Note: the PDK is modified. The flow below ran on ASAP7 with modified .lib files, in which the cells' delays, pin capacitances and power were randomly rescaled. The results are therefore not those of the original ASAP7. The other PDK files (.lef, .gds, wire RC) are unchanged.

## src/rtl/smart_stack_ops.sv

```systemverilog
// Parametrised CPU data stack: TOS/NOS held in registers, deeper entries in a spill array.
// Optional macro SMART_STACK_STICKY_ERR_EN makes overflow/underflow sticky until NOP/reset.
module smart_stack_ops #(
  parameter int unsigned WIDTH = 16,
  parameter int unsigned DEPTH = 20
) (
  input  logic                       i_clk,
  input  logic                       i_rst_n,
  input  logic                       i_valid,
  input  logic [2:0]                 i_function,
  input  logic [WIDTH-1:0]           i_write_D,
  output logic [WIDTH-1:0]           o_read_A,
  output logic [WIDTH-1:0]           o_read_B,
  output logic [$clog2(DEPTH+1)-1:0] o_depth,
  output logic                       o_full,
  output logic                       o_empty,
  output logic                       o_overflow,
  output logic                       o_underflow
);

  localparam int unsigned DW    = $clog2(DEPTH + 1);
  localparam int unsigned MEM_N = DEPTH - 2;
  localparam int unsigned AW    = (MEM_N > 1) ? $clog2(MEM_N) : 1;

  localparam logic [2:0] OP_NOP     = 3'd0;
  localparam logic [2:0] OP_PUSH    = 3'd1;
  localparam logic [2:0] OP_DROP    = 3'd2;
  localparam logic [2:0] OP_DUP     = 3'd3;
  localparam logic [2:0] OP_SWAP    = 3'd4;
  localparam logic [2:0] OP_OVER    = 3'd5;
  localparam logic [2:0] OP_NIP     = 3'd6;
  localparam logic [2:0] OP_REPLACE = 3'd7;

  logic [WIDTH-1:0] r_a, r_b, w_a_nxt, w_b_nxt;
  logic [DW-1:0]    r_depth, w_depth_nxt;
  logic             r_ovf, r_unf, w_ovf, w_unf, w_clr;
  logic [WIDTH-1:0] r_mem [MEM_N];
  logic             w_mem_we;
  logic [AW-1:0]    w_wr_idx, w_rd_idx;
  logic [WIDTH-1:0] w_fill;
  logic             w_ge1, w_ge2, w_ge3, w_not_full;

  // Depth qualifiers and spill/fill addressing (mem[d-2] on grow, mem[d-3] on shrink)
  always_comb begin
    w_ge1      = (r_depth >= DW'(1));
    w_ge2      = (r_depth >= DW'(2));
    w_ge3      = (r_depth >= DW'(3));
    w_not_full = (r_depth <  DW'(DEPTH));
    w_wr_idx   = w_ge2 ? AW'(r_depth - DW'(2)) : '0;
    w_rd_idx   = w_ge3 ? AW'(r_depth - DW'(3)) : '0;
    w_fill     = w_ge3 ? r_mem[w_rd_idx] : '0;
  end

  // Op decode: next TOS/NOS/depth, spill enable and rejection flags
  always_comb begin
    w_a_nxt     = r_a;
    w_b_nxt     = r_b;
    w_depth_nxt = r_depth;
    w_mem_we    = 1'b0;
    w_ovf       = 1'b0;
    w_unf       = 1'b0;
    w_clr       = 1'b0;
    if (i_valid) begin
      case (i_function)
        OP_NOP: w_clr = 1'b1;
        OP_PUSH: begin
          if (w_not_full) begin
            w_a_nxt     = i_write_D;
            w_b_nxt     = r_a;
            w_depth_nxt = r_depth + DW'(1);
            w_mem_we    = w_ge2;
          end else w_ovf = 1'b1;
        end
        OP_DROP: begin
          if (w_ge1) begin
            w_a_nxt     = (r_depth == DW'(1)) ? '0 : r_b;
            w_b_nxt     = w_fill;
            w_depth_nxt = r_depth - DW'(1);
          end else w_unf = 1'b1;
        end
        OP_DUP: begin
          if (!w_ge1) w_unf = 1'b1;
          else if (!w_not_full) w_ovf = 1'b1;
          else begin
            w_b_nxt     = r_a;
            w_depth_nxt = r_depth + DW'(1);
            w_mem_we    = w_ge2;
          end
        end
        OP_SWAP: begin
          if (w_ge2) begin
            w_a_nxt = r_b;
            w_b_nxt = r_a;
          end else w_unf = 1'b1;
        end
        OP_OVER: begin
          if (!w_ge2) w_unf = 1'b1;
          else if (!w_not_full) w_ovf = 1'b1;
          else begin
            w_a_nxt     = r_b;
            w_b_nxt     = r_a;
            w_depth_nxt = r_depth + DW'(1);
            w_mem_we    = 1'b1;
          end
        end
        OP_NIP: begin
          if (w_ge2) begin
            w_b_nxt     = w_fill;
            w_depth_nxt = r_depth - DW'(1);
          end else w_unf = 1'b1;
        end
        OP_REPLACE: begin
          if (w_ge1) w_a_nxt = i_write_D;
          else w_unf = 1'b1;
        end
        default: ;
      endcase
    end
  end

  always_ff @(posedge i_clk or negedge i_rst_n) begin
    if (!i_rst_n) begin
      r_a     <= '0;
      r_b     <= '0;
      r_depth <= '0;
      r_ovf   <= 1'b0;
      r_unf   <= 1'b0;
    end else begin
      r_a     <= w_a_nxt;
      r_b     <= w_b_nxt;
      r_depth <= w_depth_nxt;
`ifdef SMART_STACK_STICKY_ERR_EN
      r_ovf   <= w_ovf | (r_ovf & ~w_clr);
      r_unf   <= w_unf | (r_unf & ~w_clr);
`else
      r_ovf   <= w_ovf;
      r_unf   <= w_unf;
`endif
    end
  end

  // Spill array is deliberately not reset; entries above depth are never observed
  always_ff @(posedge i_clk) begin
    if (w_mem_we) r_mem[w_wr_idx] <= r_b;
  end

  assign o_read_A    = r_a;
  assign o_read_B    = r_b;
  assign o_depth     = r_depth;
  assign o_full      = (r_depth == DW'(DEPTH));
  assign o_empty     = (r_depth == '0);
  assign o_overflow  = r_ovf;
  assign o_underflow = r_unf;

endmodule
```

## config.mk

```make
export PLATFORM = asap7
export DESIGN_NAME = smart_stack_ops
export DESIGN_NICKNAME = d
export VERILOG_FILES = /design/src/rtl/smart_stack_ops.sv
export SDC_FILE = /design/constraint.sdc
export NUM_CORES = 1
export LEC_CHECK = 0
export CORE_ASPECT_RATIO = 1.2
export CORE_MARGIN = 1
export CORE_UTILIZATION = 46
export CORNER = WC
export CTS_BUF_LIST = BUFx8_ASAP7_75t_R
export CTS_CLUSTER_DIAMETER = 50
export DETAILED_ROUTE_END_ITERATION = 7
export DONT_BUFFER_PORTS = 1
export SYNTH_ARGS = -nofsm -noshare
export SYNTH_HDL_FRONTEND = slang
export SYNTH_SLANG_ARGS = --single-unit
export WC_NLDM_LIB_FILES = /design/modified/asap7sc7p5t_AO_RVT_SS_nldm_211120.lib /design/modified/asap7sc7p5t_INVBUF_RVT_SS_nldm_220122.lib /design/modified/asap7sc7p5t_OA_RVT_SS_nldm_211120.lib /design/modified/asap7sc7p5t_SIMPLE_RVT_SS_nldm_211120.lib /design/modified/asap7sc7p5t_SEQ_RVT_SS_nldm_220123.lib
```

## constraint.sdc

```tcl
# times in ps, capacitances in fF
create_clock -name i_clk -period 835 [get_ports i_clk]
set_input_delay 83.5 -clock i_clk [delete_from_list [all_inputs] [get_ports i_clk]]
set_output_delay 83.5 -clock i_clk [all_outputs]
set_load 0.5 [all_outputs]
```

## asap7_excerpts/config.mk

```make
# From asap7/config.mk (excerpt)
# The design's config.mk overrides what is set with ?=.
export DONT_USE_CELLS          = *x1p*_ASAP7* *xp*_ASAP7*
export DONT_USE_CELLS          += SDF* ICG*
export IO_PLACER_H             ?= M4
export IO_PLACER_V             ?= M5
export MIN_ROUTING_LAYER       ?= M2
export MIN_CLK_ROUTING_LAYER   ?= M4
export MAX_ROUTING_LAYER       ?= M7
```

## asap7_excerpts/tech.lef

```lef
# From asap7/lef/asap7_tech_1x_201209.lef (excerpt)
LAYER M2
  TYPE ROUTING ;
  DIRECTION HORIZONTAL ;
  WIDTH 0.018 ;
  PITCH 0.045 0.036 ;
END M2
LAYER M3
  TYPE ROUTING ;
  DIRECTION VERTICAL ;
  PITCH 0.036 ;
  WIDTH 0.018 ;
END M3
LAYER M4
  TYPE ROUTING ;
  DIRECTION HORIZONTAL ;
  PITCH 0.048 ;
  WIDTH 0.024 ;
END M4
LAYER M5
  TYPE ROUTING ;
  DIRECTION VERTICAL ;
  PITCH 0.048 ;
  WIDTH 0.024 ;
END M5
LAYER M6
  TYPE ROUTING ;
  DIRECTION HORIZONTAL ;
  PITCH 0.064 ;
  WIDTH 0.032 ;
END M6
LAYER M7
  TYPE ROUTING ;
  DIRECTION VERTICAL ;
  PITCH 0.064 ;
  WIDTH 0.032 ;
  TYPE ROUTING ;
  DIRECTION VERTICAL ;
END M7
# From asap7/lef/asap7sc7p5t_28_R_1x_220121a.lef (excerpt)
SITE asap7sc7p5t
  CLASS CORE ;
  SIZE 0.054 BY 0.270 ;
END asap7sc7p5t
```

## asap7_excerpts/setRC.tcl

```tcl
# From asap7/setRC.tcl (excerpt)
# kohm/um and fF/um, for estimates until the routed wires are extracted.
set_layer_rc -layer M2 -resistance 4.62311E-02 -capacitance 1.84542E-01
set_layer_rc -layer M3 -resistance 3.63251E-02 -capacitance 1.53955E-01
set_layer_rc -layer M4 -resistance 2.03083E-02 -capacitance 1.89434E-01
set_layer_rc -layer M5 -resistance 1.93005E-02 -capacitance 1.71593E-01
set_layer_rc -layer M6 -resistance 1.18619E-02 -capacitance 1.76146E-01
set_layer_rc -layer M7 -resistance 1.25311E-02 -capacitance 1.47030E-01
set_wire_rc -signal -resistance 3.23151E-02 -capacitance 1.73323E-01
set_wire_rc -clock -resistance 5.13971E-02 -capacitance 1.44549E-01
```

## asap7_excerpts/modified/cells.lib

```liberty
/* modified .lib (not the original values) */
/* An excerpt, not the whole library; the values are the modified ones that the flow read. Cells:
   for some kinds of gate, the type with the most total area after synthesis of the first run. It
   also covers part of the worst setup path after synthesis of the first run. Some of that path's
   arcs have their delay table, with only the index points near the path's slews and loads. Where
   several tables fit an arc's edges, the slowest sets its delay; tables that set no delay on this
   path are left out. Further tables are examples, with their first few index points only. Units and
   nominal conditions, the same in each file, are given once. Everything else is left out. */
/* /design/modified/asap7sc7p5t_AO_RVT_SS_nldm_211120.lib (modified) */
library (asap7sc7p5t_AO_RVT_SS_nldm_211120) {
  delay_model : table_lookup;
  capacitive_load_unit (1,ff);
  leakage_power_unit : "1pW";
  time_unit : "1ps";
  voltage_unit : "1V";
  nom_voltage : 0.63;
  lu_table_template (delay_template_7x7_x1) {
    variable_1 : input_net_transition;
    variable_2 : total_output_net_capacitance;
  }
  cell (AO21x1_ASAP7_75t_R) {
    area : 0.08748;
    leakage_power () {
      value : 718.006;
    }
    pin (Y) {
      direction : output;
      function : "(A1 * A2) + (B)";
      max_capacitance : 46.08;
    }
    pin (A1) {
      direction : input;
      capacitance : 0.38588;
    }
    pin (A2) {
      direction : input;
      capacitance : 0.396189;
    }
    pin (B) {
      direction : input;
      capacitance : 0.396856;
    }
  }
  cell (AOI21x1_ASAP7_75t_R) {
    area : 0.11664;
    pin (Y) {
      direction : output;
      function : "(!A1 * !B) + (!A2 * !B)";
      max_capacitance : 23.04;
      timing () {
        related_pin : "A1";
        timing_sense : negative_unate;
        timing_type : combinational;
        cell_fall (delay_template_7x7_x1) {
          index_1 ("40, 80, 160");
          index_2 ("1.44, 2.88");
          values ( \
            "29.9158, 38.4713", \
            "39.776, 51.3203", \
            "52.9335, 68.6777" \
          );
        }
      }
    }
    pin (A1) {
      direction : input;
      capacitance : 0.772088;
    }
    pin (A2) {
      direction : input;
      capacitance : 0.664014;
    }
    pin (B) {
      direction : input;
      capacitance : 0.799762;
    }
  }
}
/* /design/modified/asap7sc7p5t_INVBUF_RVT_SS_nldm_220122.lib (modified) */
library (asap7sc7p5t_INVBUF_RVT_SS_nldm_211120) {
  lu_table_template (delay_template_7x7_x1) {
    variable_1 : input_net_transition;
    variable_2 : total_output_net_capacitance;
  }
  cell (BUFx2_ASAP7_75t_R) {
    area : 0.0729;
    leakage_power () {
      value : 1018.39;
    }
    pin (Y) {
      direction : output;
      function : "A";
      max_capacitance : 92.16;
    }
    pin (A) {
      direction : input;
      capacitance : 0.47611;
    }
  }
  cell (BUFx3_ASAP7_75t_R) {
    area : 0.08748;
    pin (Y) {
      direction : output;
      function : "A";
      max_capacitance : 92.16;
      timing () {
        related_pin : "A";
        timing_sense : positive_unate;
        timing_type : combinational;
        cell_rise (delay_template_7x7_x1) {
          index_1 ("40, 80, 160, 320");
          index_2 ("1.44, 2.88, 5.76, 11.52");
          values ( \
            "58.8966, 65.4685, 77.0651, 99.058", \
            "75.7777, 82.6208, 94.5238, 116.685", \
            "99.2306, 106.76, 119.05, 141.116", \
            "130.79, 139.343, 152.65, 175.169" \
          );
        }
      }
    }
    pin (A) {
      direction : input;
      capacitance : 0.552445;
    }
  }
  cell (INVx1_ASAP7_75t_R) {
    area : 0.04374;
    leakage_power () {
      value : 388.937;
    }
    pin (Y) {
      direction : output;
      function : "!A";
      max_capacitance : 46.08;
      timing () {
        related_pin : "A";
        timing_sense : negative_unate;
        timing_type : combinational;
        cell_rise (delay_template_7x7_x1) {
          index_1 ("5, 10, 20");
          index_2 ("0.72, 1.44, 2.88");
          values ( \
            "10.9296, 16.0856, 26.2666", \
            "12.8761, 18.0676, 28.2602", \
            "16.731, 22.0317, 32.2472" \
          );
        }
      }
    }
    pin (A) {
      direction : input;
      capacitance : 0.509314;
    }
  }
}
/* /design/modified/asap7sc7p5t_OA_RVT_SS_nldm_211120.lib (modified) */
library (asap7sc7p5t_OA_RVT_SS_nldm_211120) {
  lu_table_template (delay_template_7x7_x1) {
    variable_1 : input_net_transition;
    variable_2 : total_output_net_capacitance;
  }
  power_lut_template (power_template_7x7_x1) {
    variable_1 : input_transition_time;
    variable_2 : total_output_net_capacitance;
  }
  cell (OA21x2_ASAP7_75t_R) {
    area : 0.10206;
    leakage_power () {
      value : 1347.67;
    }
    pin (Y) {
      direction : output;
      function : "(A1 * B) + (A2 * B)";
      max_capacitance : 92.16;
      timing () {
        related_pin : "B";
        timing_sense : positive_unate;
        timing_type : combinational;
        when : "(A1 * !A2)";
        cell_rise (delay_template_7x7_x1) {
          index_1 ("20, 40");
          index_2 ("1.44, 2.88, 5.76");
          values ( \
            "43.6951, 50.8794, 63.4453", \
            "49.8325, 57.0126, 69.5764" \
          );
        }
      }
      internal_power () {
        related_pin : "B";
        when : "(!A1 * A2)";
        rise_power (power_template_7x7_x1) {
          index_1 ("5, 10");
          index_2 ("1.44, 2.88");
          values ( \
            "0.112876, 0.117835", \
            "0.111297, 0.116081" \
          );
        }
      }
    }
    pin (A1) {
      direction : input;
      capacitance : 0.461705;
    }
    pin (A2) {
      direction : input;
      capacitance : 0.488632;
    }
    pin (B) {
      direction : input;
      capacitance : 0.478447;
    }
  }
}
/* /design/modified/asap7sc7p5t_SIMPLE_RVT_SS_nldm_211120.lib (modified) */
library (asap7sc7p5t_SIMPLE_RVT_SS_nldm_211120) {
  lu_table_template (delay_template_7x7_x1) {
    variable_1 : input_net_transition;
    variable_2 : total_output_net_capacitance;
  }
  power_lut_template (power_template_7x7_x1) {
    variable_1 : input_transition_time;
    variable_2 : total_output_net_capacitance;
  }
  cell (AND2x2_ASAP7_75t_R) {
    area : 0.08748;
    leakage_power () {
      value : 1784.18;
    }
    pin (Y) {
      direction : output;
      function : "(A * B)";
      max_capacitance : 92.16;
      timing () {
        related_pin : "A";
        timing_sense : positive_unate;
        timing_type : combinational;
        cell_rise (delay_template_7x7_x1) {
          index_1 ("5, 10");
          index_2 ("1.44, 2.88, 5.76");
          values ( \
            "32.298, 38.7741, 50.1805", \
            "33.9256, 40.3985, 51.8129" \
          );
        }
      }
    }
    pin (A) {
      direction : input;
      capacitance : 0.402746;
    }
    pin (B) {
      direction : input;
      capacitance : 0.441349;
    }
  }
  cell (NAND2x1_ASAP7_75t_R) {
    area : 0.08748;
    leakage_power () {
      value : 622.139;
    }
    pin (Y) {
      direction : output;
      function : "(!A) + (!B)";
      max_capacitance : 46.08;
      timing () {
        related_pin : "A";
        timing_sense : negative_unate;
        timing_type : combinational;
        cell_fall (delay_template_7x7_x1) {
          index_1 ("20, 40, 80");
          index_2 ("2.88, 5.76, 11.52");
          values ( \
            "27.4473, 41.6165, 69.8445", \
            "33.2744, 47.712, 75.9302", \
            "42.2028, 58.9202, 87.6635" \
          );
        }
      }
      internal_power () {
        related_pin : "B";
        rise_power (power_template_7x7_x1) {
          index_1 ("5, 10, 20");
          index_2 ("0.72, 1.44");
          values ( \
            "0.0990938, 0.102193", \
            "0.095024, 0.098905", \
            "0.0918637, 0.0939571" \
          );
        }
      }
    }
    pin (A) {
      direction : input;
      capacitance : 0.924899;
    }
    pin (B) {
      direction : input;
      capacitance : 0.924444;
    }
  }
  cell (NOR2x1_ASAP7_75t_R) {
    area : 0.08748;
    leakage_power () {
      value : 541.012;
    }
    pin (Y) {
      direction : output;
      function : "(!A * !B)";
      max_capacitance : 46.08;
      timing () {
        related_pin : "B";
        timing_sense : negative_unate;
        timing_type : combinational;
        cell_rise (delay_template_7x7_x1) {
          index_1 ("40, 80");
          index_2 ("2.88, 5.76, 11.52");
          values ( \
            "38.8083, 58.0818, 96.5235", \
            "49.8351, 71.74, 110.101" \
          );
        }
      }
    }
    pin (A) {
      direction : input;
      capacitance : 0.799174;
    }
    pin (B) {
      direction : input;
      capacitance : 0.812306;
    }
  }
  cell (OR3x1_ASAP7_75t_R) {
    area : 0.08748;
    leakage_power () {
      value : 973.409;
    }
    pin (Y) {
      direction : output;
      function : "(A) + (B) + (C)";
      max_capacitance : 46.08;
    }
    pin (A) {
      direction : input;
      capacitance : 0.532704;
    }
    pin (B) {
      direction : input;
      capacitance : 0.495576;
    }
    pin (C) {
      direction : input;
      capacitance : 0.496081;
    }
  }
  cell (OR5x2_ASAP7_75t_R) {
    area : 0.13122;
    pin (Y) {
      direction : output;
      function : "(A) + (B) + (C) + (D) + (E)";
      max_capacitance : 92.16;
      timing () {
        related_pin : "D";
        timing_sense : positive_unate;
        timing_type : combinational;
        cell_fall (delay_template_7x7_x1) {
          index_1 ("40, 80, 160");
          index_2 ("2.88, 5.76");
          values ( \
            "103.121, 116.093", \
            "109.05, 122.044", \
            "118.491, 131.585" \
          );
        }
      }
    }
    pin (A) {
      direction : input;
      capacitance : 0.467907;
    }
    pin (B) {
      direction : input;
      capacitance : 0.419111;
    }
    pin (C) {
      direction : input;
      capacitance : 0.417508;
    }
    pin (D) {
      direction : input;
      capacitance : 0.419782;
    }
    pin (E) {
      direction : input;
      capacitance : 0.456405;
    }
  }
  cell (TIEHIx1_ASAP7_75t_R) {
    area : 0.04374;
    leakage_power () {
      value : 0.643256;
    }
    pin (H) {
      direction : output;
      function : "1";
    }
  }
  cell (XNOR2x2_ASAP7_75t_R) {
    area : 0.16038;
    leakage_power () {
      value : 1738.38;
    }
    pin (Y) {
      direction : output;
      function : "(A * B) + (!A * !B)";
      max_capacitance : 92.16;
      timing () {
        related_pin : "A";
        timing_sense : positive_unate;
        timing_type : combinational;
        when : "B";
        cell_rise (delay_template_7x7_x1) {
          index_1 ("5, 10, 20");
          index_2 ("1.44, 2.88, 5.76");
          values ( \
            "39.9601, 47.3348, 60.0769", \
            "41.6185, 48.9957, 61.7391", \
            "44.887, 52.2507, 64.9981" \
          );
        }
      }
    }
    pin (A) {
      direction : input;
      capacitance : 0.667621;
    }
    pin (B) {
      direction : input;
      capacitance : 0.635505;
    }
  }
}
/* /design/modified/asap7sc7p5t_SEQ_RVT_SS_nldm_220123.lib (modified) */
library (asap7sc7p5t_SEQ_RVT_SS_nldm_220123) {
  lu_table_template (delay_template_7x7) {
    variable_1 : input_net_transition;
    variable_2 : total_output_net_capacitance;
  }
  power_lut_template (passive_power_template_7x1) {
    variable_1 : input_transition_time;
  }
  cell (DFFASRHQNx1_ASAP7_75t_R) {
    area : 0.37908;
    pin (QN) {
      direction : output;
      function : "IQN";
      max_capacitance : 46.08;
      timing () {
        related_pin : "CLK";
        timing_sense : non_unate;
        timing_type : rising_edge;
        cell_rise (delay_template_7x7) {
          index_1 ("5, 10");
          index_2 ("1.44, 2.88, 5.76");
          values ( \
            "142.021, 164.941, 202.876", \
            "145.178, 168.091, 206.025" \
          );
        }
      }
    }
    pin (CLK) {
      direction : input;
      capacitance : 0.399263;
    }
    pin (D) {
      direction : input;
      capacitance : 0.485586;
    }
    pin (RESETN) {
      direction : input;
      capacitance : 0.647703;
    }
    pin (SETN) {
      direction : input;
      capacitance : 0.944297;
    }
    ff (IQN,IQNN) {
      clear : "!SETN";
      clocked_on : "CLK";
      next_state : "!D";
      preset : "!RESETN";
    }
  }
  cell (DFFHQNx1_ASAP7_75t_R) {
    area : 0.2916;
    leakage_power () {
      value : 1196.33;
    }
    pin (QN) {
      direction : output;
      function : "IQN";
      max_capacitance : 46.08;
    }
    pin (CLK) {
      direction : input;
      capacitance : 0.410907;
      internal_power () {
        when : "(!D * !QN)";
        fall_power (passive_power_template_7x1) {
          index_1 ("5, 10");
          values ( \
            "0.311398, 0.309947" \
          );
        }
      }
    }
    pin (D) {
      direction : input;
      capacitance : 0.482748;
    }
    ff (IQN,IQNN) {
      clocked_on : "CLK";
      next_state : "!D";
    }
  }
}
```

(results with the modified .lib)
; ---- Use of the excerpt's cells after synthesis of the first run
[synth_cell_usage]
columns = lib_cell, count, area_um2
row1 = DFFHQNx1, 288, 83.981
row2 = OA21x2, 380, 38.783
row3 = NAND2x1, 301, 26.331
row4 = DFFASRHQNx1, 39, 14.784
row5 = AO21x1, 137, 11.985
row6 = BUFx2, 95, 6.926
row7 = BUFx3, 40, 3.499
row8 = AND2x2, 33, 2.887
row9 = AOI21x1, 17, 1.983
row10 = INVx1, 43, 1.881
row11 = OR3x1, 16, 1.400
row12 = XNOR2x2, 6, 0.962
row13 = NOR2x1, 8, 0.700
row14 = OR5x2, 1, 0.131
row15 = TIEHIx1, 1, 0.044
row16 = other types (18), 216, 29.641
row17 = all cells, 1621, 225.917

; ---- Slew, load and delay along the worst setup path after synthesis of the first run
; No wires, ideal clock.
[synth_launch]
path_kind = reg2reg
launch_clk_at_ps = 0.0
[synth_path_arcs]
columns = lib_cell, pins, edges, input_slew_ps, fanout, output_load_fF, cell_delay_ps, out_arrival_ps
row1 = DFFASRHQNx1, CLK to QN, rise to rise, 0.0, 6, 3.87, 174.9, 174.9
row2 = BUFx3, A to Y, rise to rise, 128.3, 10, 5.27, 107.3, 282.1
row3 = AOI21x1, A1 to Y, rise to fall, 60.0, 5, 2.08, 39.3, 321.5
row4 = OR5x2, D to Y, fall to fall, 44.6, 4, 5.52, 115.7, 437.2
row5 = NOR2x1, B to Y, fall to rise, 57.1, 4, 3.70, 49.3, 486.5
row6 = NAND2x1, A to Y, rise to fall, 69.8, 5, 4.00, 46.2, 532.7
row7 = BUFx3, A to Y, fall to fall, 55.9, 10, 6.63, 90.5, 623.3
row8 = NAND2x1, B to Y, fall to rise, 52.6, 1, 0.48, 26.0, 649.2
row9 = OA21x2, B to Y, rise to rise, 35.5, 1, 0.48, 43.7, 692.9
[synth_path_end]
arrival_ps = 692.9
t_required_ps = 784.9
slack_ps = 92.0

(results with the modified .lib)
==> flow_metrics.env, run 1 <==
export IMPL_dominantRegCellSynth="DFFHQNx1"
export IMPL_ys_types=33
export IMPL_drtIter0Drc=337
export IMPL_clock_sinks=327
export IMPL_via_count=15903
export IMPL_end_kind="register"
export IMPL_cp_start_kind="register"
export IMPL_firstDrtPassIters=4
export IMPL_cp_arrival_ps=1008
export IMPL_synth_xor_area_share_pct=0.497
export IMPL_dieArea_um2=584
export IMPL_synth_comb_area_leader="compound AO/OA/AOI/OAI gates"
export IMPL_grt_pass1_vias=13990
export IMPL_async_reset_ff_share_pct=11.9
export IMPL_synth_compound_area_share_pct=34.1
export IMPL_tightest_slew_ps=273
export IMPL_fmax_mhz=1220
export IMPL_power_leakage_nw=1540
export IMPL_clk_latency_ps=229
export IMPL_rsz0062_at_grt="yes"
export IMPL_drc=0
export IMPL_gr_total_overflow=0
export IMPL_finalWeightedCongestion=0.578
export IMPL_cp_max_fo=16
export IMPL_p_per_area_mw_per_mm2=5630
export IMPL_seq_area_frac_synth_pct=43.7
export IMPL_synth_area_per_cell_um2=0.139
export IMPL_root_buffer="BUFx8"
export IMPL_final_common_cell="OA21x2"
export IMPL_cts_tree="built"
export IMPL_gr_usage_all_layers_pct=11.3
export IMPL_totalWireLength_um=5620
export IMPL_synth_warnings=1
export IMPL_netlist_top_cells_area="DFFHQNx1, OA21x2, NAND2x1"
export IMPL_netlist_instances=1621
export IMPL_viasPerCell=8.29
export IMPL_syn_area_um2=226
export IMPL_vdd_ir_drop_max_mv=1.88
export IMPL_io_pins=63
export IMPL_maxCapViolCount=0
export IMPL_numCtsBuffers=42
export IMPL_ant_nets=0
export IMPL_yosys_area_top_type="DFFHQNx1"
export IMPL_htreeDepth=2
export IMPL_drv_slew=0
export IMPL_dp_hpwl_um=3620
export IMPL_fin_crit_sh_pct=98.2
export IMPL_yosys_area_share_adder_pct=0
export IMPL_synth_top_cell_area_share_pct=37.2
export IMPL_worst_setup_path_type="reg -> reg"
export IMPL_min_path_type="in -> reg"
export IMPL_die_w_um=22.2
export IMPL_fp_coreArea_um2=485
export IMPL_layout_common_cells="OA21x2, NAND2x1, DFFHQNx1, AO21x1, BUFx2"
export IMPL_finClkSkew_ps=14.3
export IMPL_relSlewSlack_pct=14.8
export IMPL_nNetsFinal=1733
export IMPL_synth_seq_cells=327
export IMPL_grt_pass1_wl_um=8270
export IMPL_yosys_area_share_simple_pct=15.3
export IMPL_period_needed_ps=820
export IMPL_tns_ps=0
export IMPL_drive_gt1_share_pct=41.8
export IMPL_wl_per_cell_um=2.93
export IMPL_holdWs_ps=20.0
export IMPL_worstPathRequired_ps=1023
export IMPL_area_growth_pct=8.71
export IMPL_start_util_pct=46.6
export IMPL_path_clk_slew_ps=38
export IMPL_final_hold_violation_count=0
export IMPL_io_buffers=0
export IMPL_grt_max_degree=40
export IMPL_outcome="finished, final reports clean"
export IMPL_diodes=0
export IMPL_die_y_um=26.3
export IMPL_setup_violations=0
export IMPL_cts_buffer_depth=3
export IMPL_fp_row_count=89
==> through the flow <==
stage / utilization [%] / std cells / cell area [um2] / setup WS (ps) / power (W)
5_1_grt: 50.6 / 1918 / 246 / -3.77 / 0.00144
3_5_place_dp: 47.2 / 1766 / 229 / 4.02 / 0.00113
3_3_place_gp: 47.2 / 1766 / 229 / 10.6 / 0.00112
4_1_cts: 50.4 / 1912 / 245 / 2.85 / 0.00137
2_1_floorplan: - / 1659 / 228 / 92.0 / 0.000980
6_report: 50.6 / 1918 / 246 / 14.8 / 0.00138
==> final cells by class <==
| cell class | count | area, um2 |
|---|---|---|
| Clock buffer | 50 | 8.75 |
| Clock inverter | 23 | 1.06 |
| Fill cell | 2421 | 240 |
| Inverter | 44 | 1.97 |
| Multi-Input combinational cell | 1100 | 113 |
| Sequential cell | 327 | 98.8 |
| Tap cell | 178 | 5.19 |
| Tie cell | 39 | 1.71 |
| Timing Repair Buffer | 157 | 15.1 |
==> worst paths after layout <==
kind                       cells after the start          start  slack (ps)           end
min                                            5  i_function[0]          20   o_read_A[1]
min in group asynchronous                      5        i_rst_n          25    o_depth[0]
max                                            8     o_depth[1]          15  r_mem[17][8]
min reg2reg                                    1    r_mem[5][0]         122   r_mem[5][0]
max reg2reg                                    8     o_depth[1]          15  r_mem[17][8]
max in group asynchronous                      5        i_rst_n         728  o_read_B[13]
==> kinds of logic after synthesis <==
logic type,Yosys count
compound gates,702
simple gates,391
flops,327
buf+inv,193
xor+xnor,7
other cells,1
==> power breakdown <==
group | internal, W | switching, W
clock network | 0.000120 | 0.000123
registers | 0.000377 | 0.0000688
logic | 0.000345 | 0.000348
==> metal layers <==
metal	up-vias	wire, um	track usage [%]	share of wire, %
M1	5848	-	-	-
M2	9051	2090	25.1	37
M3	881	2870	24.3	51
M4	123	520	3.13	9.3
M5	0	135	2.01	2.4
M6	0	0	0	0
M7	-	0	0	0
==> what timing repair did <==
action,4_1_cts,5_1_grt
setup endpoints to repair,22,11
hold endpoints to repair,80,1
hold buffers,71,1
setup buffers,1,4
gates cloned,1,1
==> synthesized netlist by cell type (18+ instances only) <==
| library cell | number |
|---|---|
| OA21x2 | 380 |
| NAND2x1 | 301 |
| DFFHQNx1 | 288 |
| AO21x1 | 137 |
| BUFx2 | 95 |
| OA22x2 | 50 |
| INVx1 | 43 |
| BUFx3 | 40 |
| DFFASRHQNx1 | 39 |
| AND2x2 | 33 |
| AO221x1 | 31 |
| OA211x2 | 22 |
| AND3x1 | 19 |
| AO32x1 | 18 |
==> worst max-delay path, stage by stage, from the launching register on <==
cell	delay (ps)
DFFASRHQNx1	215
BUFx10	115
BUFx3	67
XOR2x2	69
AND3x1	65
NAND2x1	65
BUFx6f	102
NAND2x1	29
OA21x2	44
==> registers in the layout (all words and copies together) (netlist names) <==
| register | cells |
|---|---|
| o_overflow | 1 |
| r_mem | 288 |
| o_read_A | 16 |
| o_depth | 5 |
| o_underflow | 1 |
| o_read_B | 16 |
No activity file was read; power rests on OpenSTA's default activity.
==> run 2, diff against run 1 <==
--- a/config.mk
+++ b/config.mk
@@ -5,14 +5,15 @@
 export SDC_FILE = /design/constraint.sdc
 export NUM_CORES = 1
 export LEC_CHECK = 0
+export BUFFER_PORTS_ARGS = -buffer_cell BUFx2_ASAP7_75t_R
 export CORE_ASPECT_RATIO = 1.2
 export CORE_MARGIN = 1
 export CORE_UTILIZATION = 46
 export CORNER = WC
 export CTS_BUF_LIST = BUFx8_ASAP7_75t_R
 export CTS_CLUSTER_DIAMETER = 50
+export CTS_CLUSTER_SIZE = 20
 export DETAILED_ROUTE_END_ITERATION = 7
-export DONT_BUFFER_PORTS = 1
 export SYNTH_ARGS = -nofsm -noshare
 export SYNTH_HDL_FRONTEND = slang
 export SYNTH_SLANG_ARGS = --single-unit
(results with the modified .lib)
==> run 2 against run 1 <==
Against the previous run:
- maximum frequency is essentially flat
- hold slack got worse by 6.1 ps
- clock-buffer cell count shrank 30
- critical endpoint is now o_read_B[8]
==> flow_metrics.env, run 2 (same netlist as run 1, synthesis figures left out) <==
export IMPL_grt_max_degree=40
export IMPL_root_buffer="BUFx8"
export IMPL_cp_start_kind="register"
export IMPL_fp_coreArea_um2=485
export IMPL_tightest_slew_ps=282
export IMPL_vdd_ir_drop_max_mv=1.62
export IMPL_tns_ps=0
export IMPL_drive_gt1_share_pct=42.7
export IMPL_via_count=16001
export IMPL_holdWs_ps=13.9
export IMPL_finalWeightedCongestion=0.603
export IMPL_ant_nets=0
export IMPL_diodes=0
export IMPL_seqCellArea_um2=98.8
export IMPL_routed_wl_m3_um=2850
export IMPL_grt_pass1_vias=13987
export IMPL_finClkSkew_ps=20.1
export IMPL_drt_m2_wl_um=2200
export IMPL_cts_buffer_depth=3
export IMPL_routed_wl_m4_um=515
export IMPL_gr_usage_all_layers_pct=11.3
export IMPL_largest_reg_flops=288
export IMPL_die_w_um=22.2
export IMPL_io_buffers=62
export IMPL_period_needed_ps=820
export IMPL_worst_setup_path_type="reg -> reg"
export IMPL_drv_slew=0
export IMPL_htreeDepth=1
export IMPL_setup_violations=0
export IMPL_die_y_um=26.3
export IMPL_p_per_area_mw_per_mm2=5360
export IMPL_clock_sinks=327
export IMPL_cp_arrival_ps=1028
export IMPL_maxCapViolCount=0
export IMPL_layout_common_cells="OA21x2, NAND2x1, DFFHQNx1, AO21x1, BUFx2"
export IMPL_totalWireLength_um=5680
export IMPL_fmax_mhz=1220
export IMPL_area_growth_pct=7.68
export IMPL_nNetsFinal=1757
export IMPL_start_util_pct=46.6
export IMPL_power_leakage_nw=1510
export IMPL_numCtsBuffers=20
export IMPL_postLayoutCoreUtil_pct=50.1
export IMPL_wl_per_cell_um=2.96
export IMPL_gr_total_overflow=0
export IMPL_final_hold_violation_count=0
export IMPL_fp_row_count=89
export IMPL_dieArea_um2=584
export IMPL_rsz0062_at_grt="yes"
export IMPL_final_common_cell="OA21x2"
export IMPL_relSlewSlack_pct=11.9
export IMPL_grt_pass1_wl_um=8390
export IMPL_min_path_type="in -> reg"
export IMPL_firstDrtPassIters=4
export IMPL_top_register="r_mem"
export IMPL_final_area_um2=243
export IMPL_clk_latency_ps=233
export IMPL_path_clk_slew_ps=64
export IMPL_drtIter0Drc=373
export IMPL_cp_max_fo=37
export IMPL_io_pins=63
export IMPL_drc=0
export IMPL_viasPerCell=8.33
export IMPL_fillers=2399
export IMPL_multi_input_area_um2=113
export IMPL_outcome="finished, final reports clean"
export IMPL_dp_hpwl_um=3790
export IMPL_worstPathRequired_ps=1043
export IMPL_cts_tree="built"
export IMPL_placed_cell_area_um2=234
export IMPL_end_kind="register"
export IMPL_total_power_w=0.00130
export IMPL_fin_crit_sh_pct=98.2
[run 2: changes by cell type in the layout (fill, tap and decap cells not counted), moves of 2 or more]
| cell | delta |
|---|---|
| BUFx3 | +8 |
| INVx1 | -15 |
| BUFx4 | -2 |
| BUFx2 | +40 |
| BUFx6f | +2 |
| INVx3 | -2 |
| BUFx8 | -30 |
[run 2: per-stage QoR]
step	worst slack (ps)	instances
finish	14.9	1920
global route	-4.70	1920
CTS	1.34	1910
detailed placement	41.1	1830
global placement	40.2	1830
floorplan	92.0	1659
[run 2: where the power goes]
| group | switching, W | internal (W) |
|---|---|---|
| logic | 0.000348 | 0.000352 |
| clock network | 0.000108 | 0.0000500 |
| registers | 0.0000690 | 0.000376 |
[run 2: what timing repair did]
action / in CTS / in global routing
setup buffers: 4 / 4
endpoints found under the hold margin: 43 / 6
hold buffers: 47 / 6
setup endpoints to repair: 4 / 15
pin swaps: 0 / 2
[run 2: critical path: stages (launching register included)]
cell and delay, ps:
DFFASRHQNx1 191, BUFx3 88, BUFx6f 92, AND2x2 67, AND2x2 39, OAI21x1 37, AND4x1 155, OA21x2 82
AOI221x1 30
[run 2: routing by layer]
metal,GRT usage [%],vias up,share of wire [%]
M2,26.8,9126,39
M6,0,0,0.035
M3,23.9,890,50
M7,0,-,0
M4,2.35,109,9.1
M5,1.92,2,2.1
M1,-,5874,-
[run 2: area by class of cell]
cell class / instances / share of cell area, %
multi-input combinational: 1100 / 46.5
tap: 178 / 2.13
clock inverter: 9 / 0.246
inverter: 44 / 0.815
timing repair buffer: 203 / 7.60
tie: 39 / 0.701
sequential: 327 / 40.6
clock buffer: 20 / 1.44
[run 2: final timing paths]
kind | cells past startpoint | start | slack (ps) | to
max reg2reg | 8 | o_depth[0] | 15 | o_read_B[8]
min in group asynchronous | 5 | i_rst_n | 15 | o_read_A[15]
max in group asynchronous | 5 | i_rst_n | 740 | o_read_B[8]
min | 5 | i_write_D[11] | 14 | o_read_A[11]
min reg2reg | 1 | r_mem[5][11] | 122 | r_mem[5][11]
max | 8 | o_depth[0] | 15 | o_read_B[8]
==> run 3, diff against run 2 <==
--- a/config.mk
+++ b/config.mk
@@ -5,6 +5,7 @@
 export SDC_FILE = /design/constraint.sdc
 export NUM_CORES = 1
 export LEC_CHECK = 0
+export ABC_AREA = 1
 export BUFFER_PORTS_ARGS = -buffer_cell BUFx2_ASAP7_75t_R
 export CORE_ASPECT_RATIO = 1.2
 export CORE_MARGIN = 1
(results with the modified .lib)
==> run 3 against run 2 <==
Against the previous run:
- final cell count increased by 17%
- via count grew 4.8%
- critical path type unchanged
- largest power group unchanged
- combinational power up 46%
==> flow_metrics.env, run 3 <==
export IMPL_synth_top_cell_area_share_pct=32.6
export IMPL_relSlewSlack_pct=8.66
export IMPL_r2r_start="o_depth[2]"
export IMPL_totalWireLength_um=6010
export IMPL_cts_buffer_depth=3
export IMPL_drtIter0Drc=208
export IMPL_grt_pass1_wl_um=8870
export IMPL_path_clk_slew_ps=62
export IMPL_p_seq_share_pct=27.6
export IMPL_ys_types=33
export IMPL_setup_ws_ps=5.09
export IMPL_vdd_ir_drop_max_mv=3.46
export IMPL_root_buffer="BUFx8"
export IMPL_drv_slew=0
export IMPL_setup_violations=0
export IMPL_via_count=16766
export IMPL_total_power_w=0.00164
export IMPL_synth_commonest_cells="AOI21x1, NOR2x1, DFFHQNx1, NAND2x1, BUFx2"
export IMPL_r2r_end="r_mem[4][4]"
export IMPL_start_util_pct=46.6
export IMPL_holdPathStages=6
export IMPL_min_path_type="in -> reg"
export IMPL_rsz0062_at_grt="yes"
export IMPL_syn_area_um2=257
export IMPL_viasPerCell=7.47
export IMPL_maxCapViolCount=0
export IMPL_io_buffers=62
export IMPL_worstPathRequired_ps=1028
export IMPL_combinationalPowerShare_pct=62.4
export IMPL_stdcell_count=2245
export IMPL_postLayoutCoreUtil_pct=50.8
export IMPL_final_hold_violation_count=0
export IMPL_dp_hpwl_um=4140
export IMPL_die_w_um=23.6
export IMPL_min_to="o_read_A[11]"
export IMPL_fp_coreArea_um2=553
export IMPL_synth_most_common_cell="AOI21x1"
export IMPL_gr_total_overflow=0
export IMPL_gr_usage_all_layers_pct=10.8
export IMPL_numCtsBuffers=20
export IMPL_synth_warnings=1
export IMPL_area_growth_pct=9.13
export IMPL_ant_nets=0
export IMPL_holdWs_ps=10.6
export IMPL_finalWeightedCongestion=0.560
export IMPL_period_needed_ps=830
export IMPL_grt_pass1_vias=15387
export IMPL_dominantRegCellSynth="DFFHQNx1"
export IMPL_diodes=0
export IMPL_clock_sinks=327
export IMPL_tightest_slew_ps=292
export IMPL_p_per_area_mw_per_mm2=5820
export IMPL_seq_area_frac_synth_pct=38.4
export IMPL_synth_area_per_cell_um2=0.135
export IMPL_pre_cts_ws_ps=28.3
export IMPL_yosys_area_top_type="DFFHQNx1"
export IMPL_finClkSkew_ps=18.8
export IMPL_netlist_instances=1908
export IMPL_power_leakage_nw=1440
export IMPL_cp_max_fo=9
export IMPL_routed_wl_m4_um=337
export IMPL_largest_reg_flops=288
export IMPL_top_register="r_mem"
export IMPL_p_int_w=0.000798
export IMPL_fp_row_count=95
export IMPL_power_switching_w=0.000836
export IMPL_fmax_mhz=1200
export IMPL_hold_start="i_write_D[11]"
export IMPL_htreeDepth=1
export IMPL_fin_crit_sh_pct=99.4
export IMPL_cp_start_kind="register"
export IMPL_clk_latency_ps=232
export IMPL_drive_gt1_share_pct=18.7
export IMPL_drt_m2_wl_um=2290
export IMPL_final_common_cell="AOI21x1"
export IMPL_routed_wl_m3_um=3280
export IMPL_worst_setup_path_type="reg -> reg"
export IMPL_dpl_cell_count=2125
export IMPL_p_clk_share_pct=10.0
export IMPL_cp_arrival_ps=1023
export IMPL_dieArea_um2=659
export IMPL_wl_per_cell_um=2.68
export IMPL_firstDrtPassIters=4
export IMPL_layout_common_cells="AOI21x1, NOR2x1, DFFHQNx1, NAND2x1, BUFx2"
export IMPL_nNetsFinal=2066
export IMPL_drc=0
export IMPL_r2r_cells=12
export IMPL_fillers=2913
export IMPL_io_pins=63
export IMPL_async_reset_ff_share_pct=11.9
export IMPL_netlist_top_cells_area="DFFHQNx1, AOI21x1, NOR2x1"
export IMPL_reg2reg_slack_ps=5
export IMPL_cts_tree="built"
export IMPL_p_sw_share_pct=51.1
export IMPL_outcome="finished, final reports clean"
export IMPL_grt_max_degree=53
export IMPL_die_y_um=27.9
export IMPL_end_kind="register"
export IMPL_synth_seq_cells=327
[run 3: cell count changes after synthesis, sizes merged, moves of 22 or more]
cell,previous run,this run
AO21,137,16
AO221,31,0
AOI21,17,462
AOI211,0,67
INV,44,101
NAND2,301,157
NOR2,11,429
OA21,380,25
OA211,22,0
OA22,50,0
OAI21,2,83
[run 3: worst max path at each step]
stage	end	cells past startpoint	start	slack, ps
2_1_floorplan	o_read_B[5]	13	o_depth[1]	100
3_3_place_gp	o_read_B[5]	11	o_depth[1]	40
3_5_place_dp	o_read_B[1]	12	o_depth[1]	28
4_1_cts	r_mem[4][7]	12	o_depth[4]	-7
5_1_grt	r_mem[4][4]	12	o_depth[2]	-13
6_report	r_mem[4][4]	12	o_depth[2]	5
[run 3: per-stage QoR]
step	cell area (um2)	setup TNS, ps
after CTS	274	-19.1
final	281	0
after global placement	266	0
after global routing	281	-100
after floorplan	259	0
after detailed placement	266	0
[run 3: metal layers]
metal / vias to the layer above / GRT usage (%) / part of all wire (%)
M1: 6465 / - / -
M2: 9632 / 24.0 / 38
M3: 574 / 25.2 / 55
M4: 95 / 1.28 / 5.6
M5: 0 / 1.28 / 1.8
M6: 0 / 0 / 0
M7: - / 0 / 0
[run 3: cell type report]
cell class | count | area [um2] | area share (%)
sequential | 327 | 98.8 | 35.2
timing repair buffer | 244 | 25.8 | 9.17
inverter | 101 | 4.84 | 1.72
tap | 190 | 5.54 | 1.97
clock inverter | 12 | 0.671 | 0.239
multi-input combinational | 1311 | 140 | 49.8
clock buffer | 21 | 3.67 | 1.31
tie | 39 | 1.71 | 0.607
[run 3: timing repair]
| item | 4_1_cts | 5_1_grt |
|---|---|---|
| cloned | 0 | 10 |
| hold buffers | 46 | 7 |
| setup buffers | 4 | 21 |
| pin swaps | 0 | 13 |
| gates resized for setup | 2 | 66 |
| endpoints found under the hold margin | 62 | 7 |
| setup endpoints to repair | 4 | 134 |
[run 3: logic make-up after synthesis]
family / Yosys count / synth area share, %
xor+xnor: 6 / 0.374
buf+inv: 269 / 7.39
other cells: 1 / 0.0170
compound gates: 671 / 31.7
flops: 327 / 38.4
simple gates: 634 / 22.1
[run 3: critical path, cell delays in order (launching register included)]
cell and delay (ps):
DFFASRHQNx1 194, INVx3 35, BUFx6f 60, OA21x2 50, INVx2 18, NAND2x1 18, OR3x2 80, NOR3x2 58
BUFx6f 74, NAND2x2 38, BUFx12f 76, BUFx3 60, AOI21x1 20
[run 3: power groups by stage]
stage / Combinational, W / Sequential, W / Clock [W]
final: 0.00102 / 0.000452 / 0.000164
after global routing: 0.00108 / 0.000459 / 0.000177
after CTS: 0.000977 / 0.000454 / 0.000166
after detailed placement: 0.000969 / 0.000466 / 0
after global placement: 0.000965 / 0.000464 / 0
after floorplan: 0.000778 / 0.000453 / 0
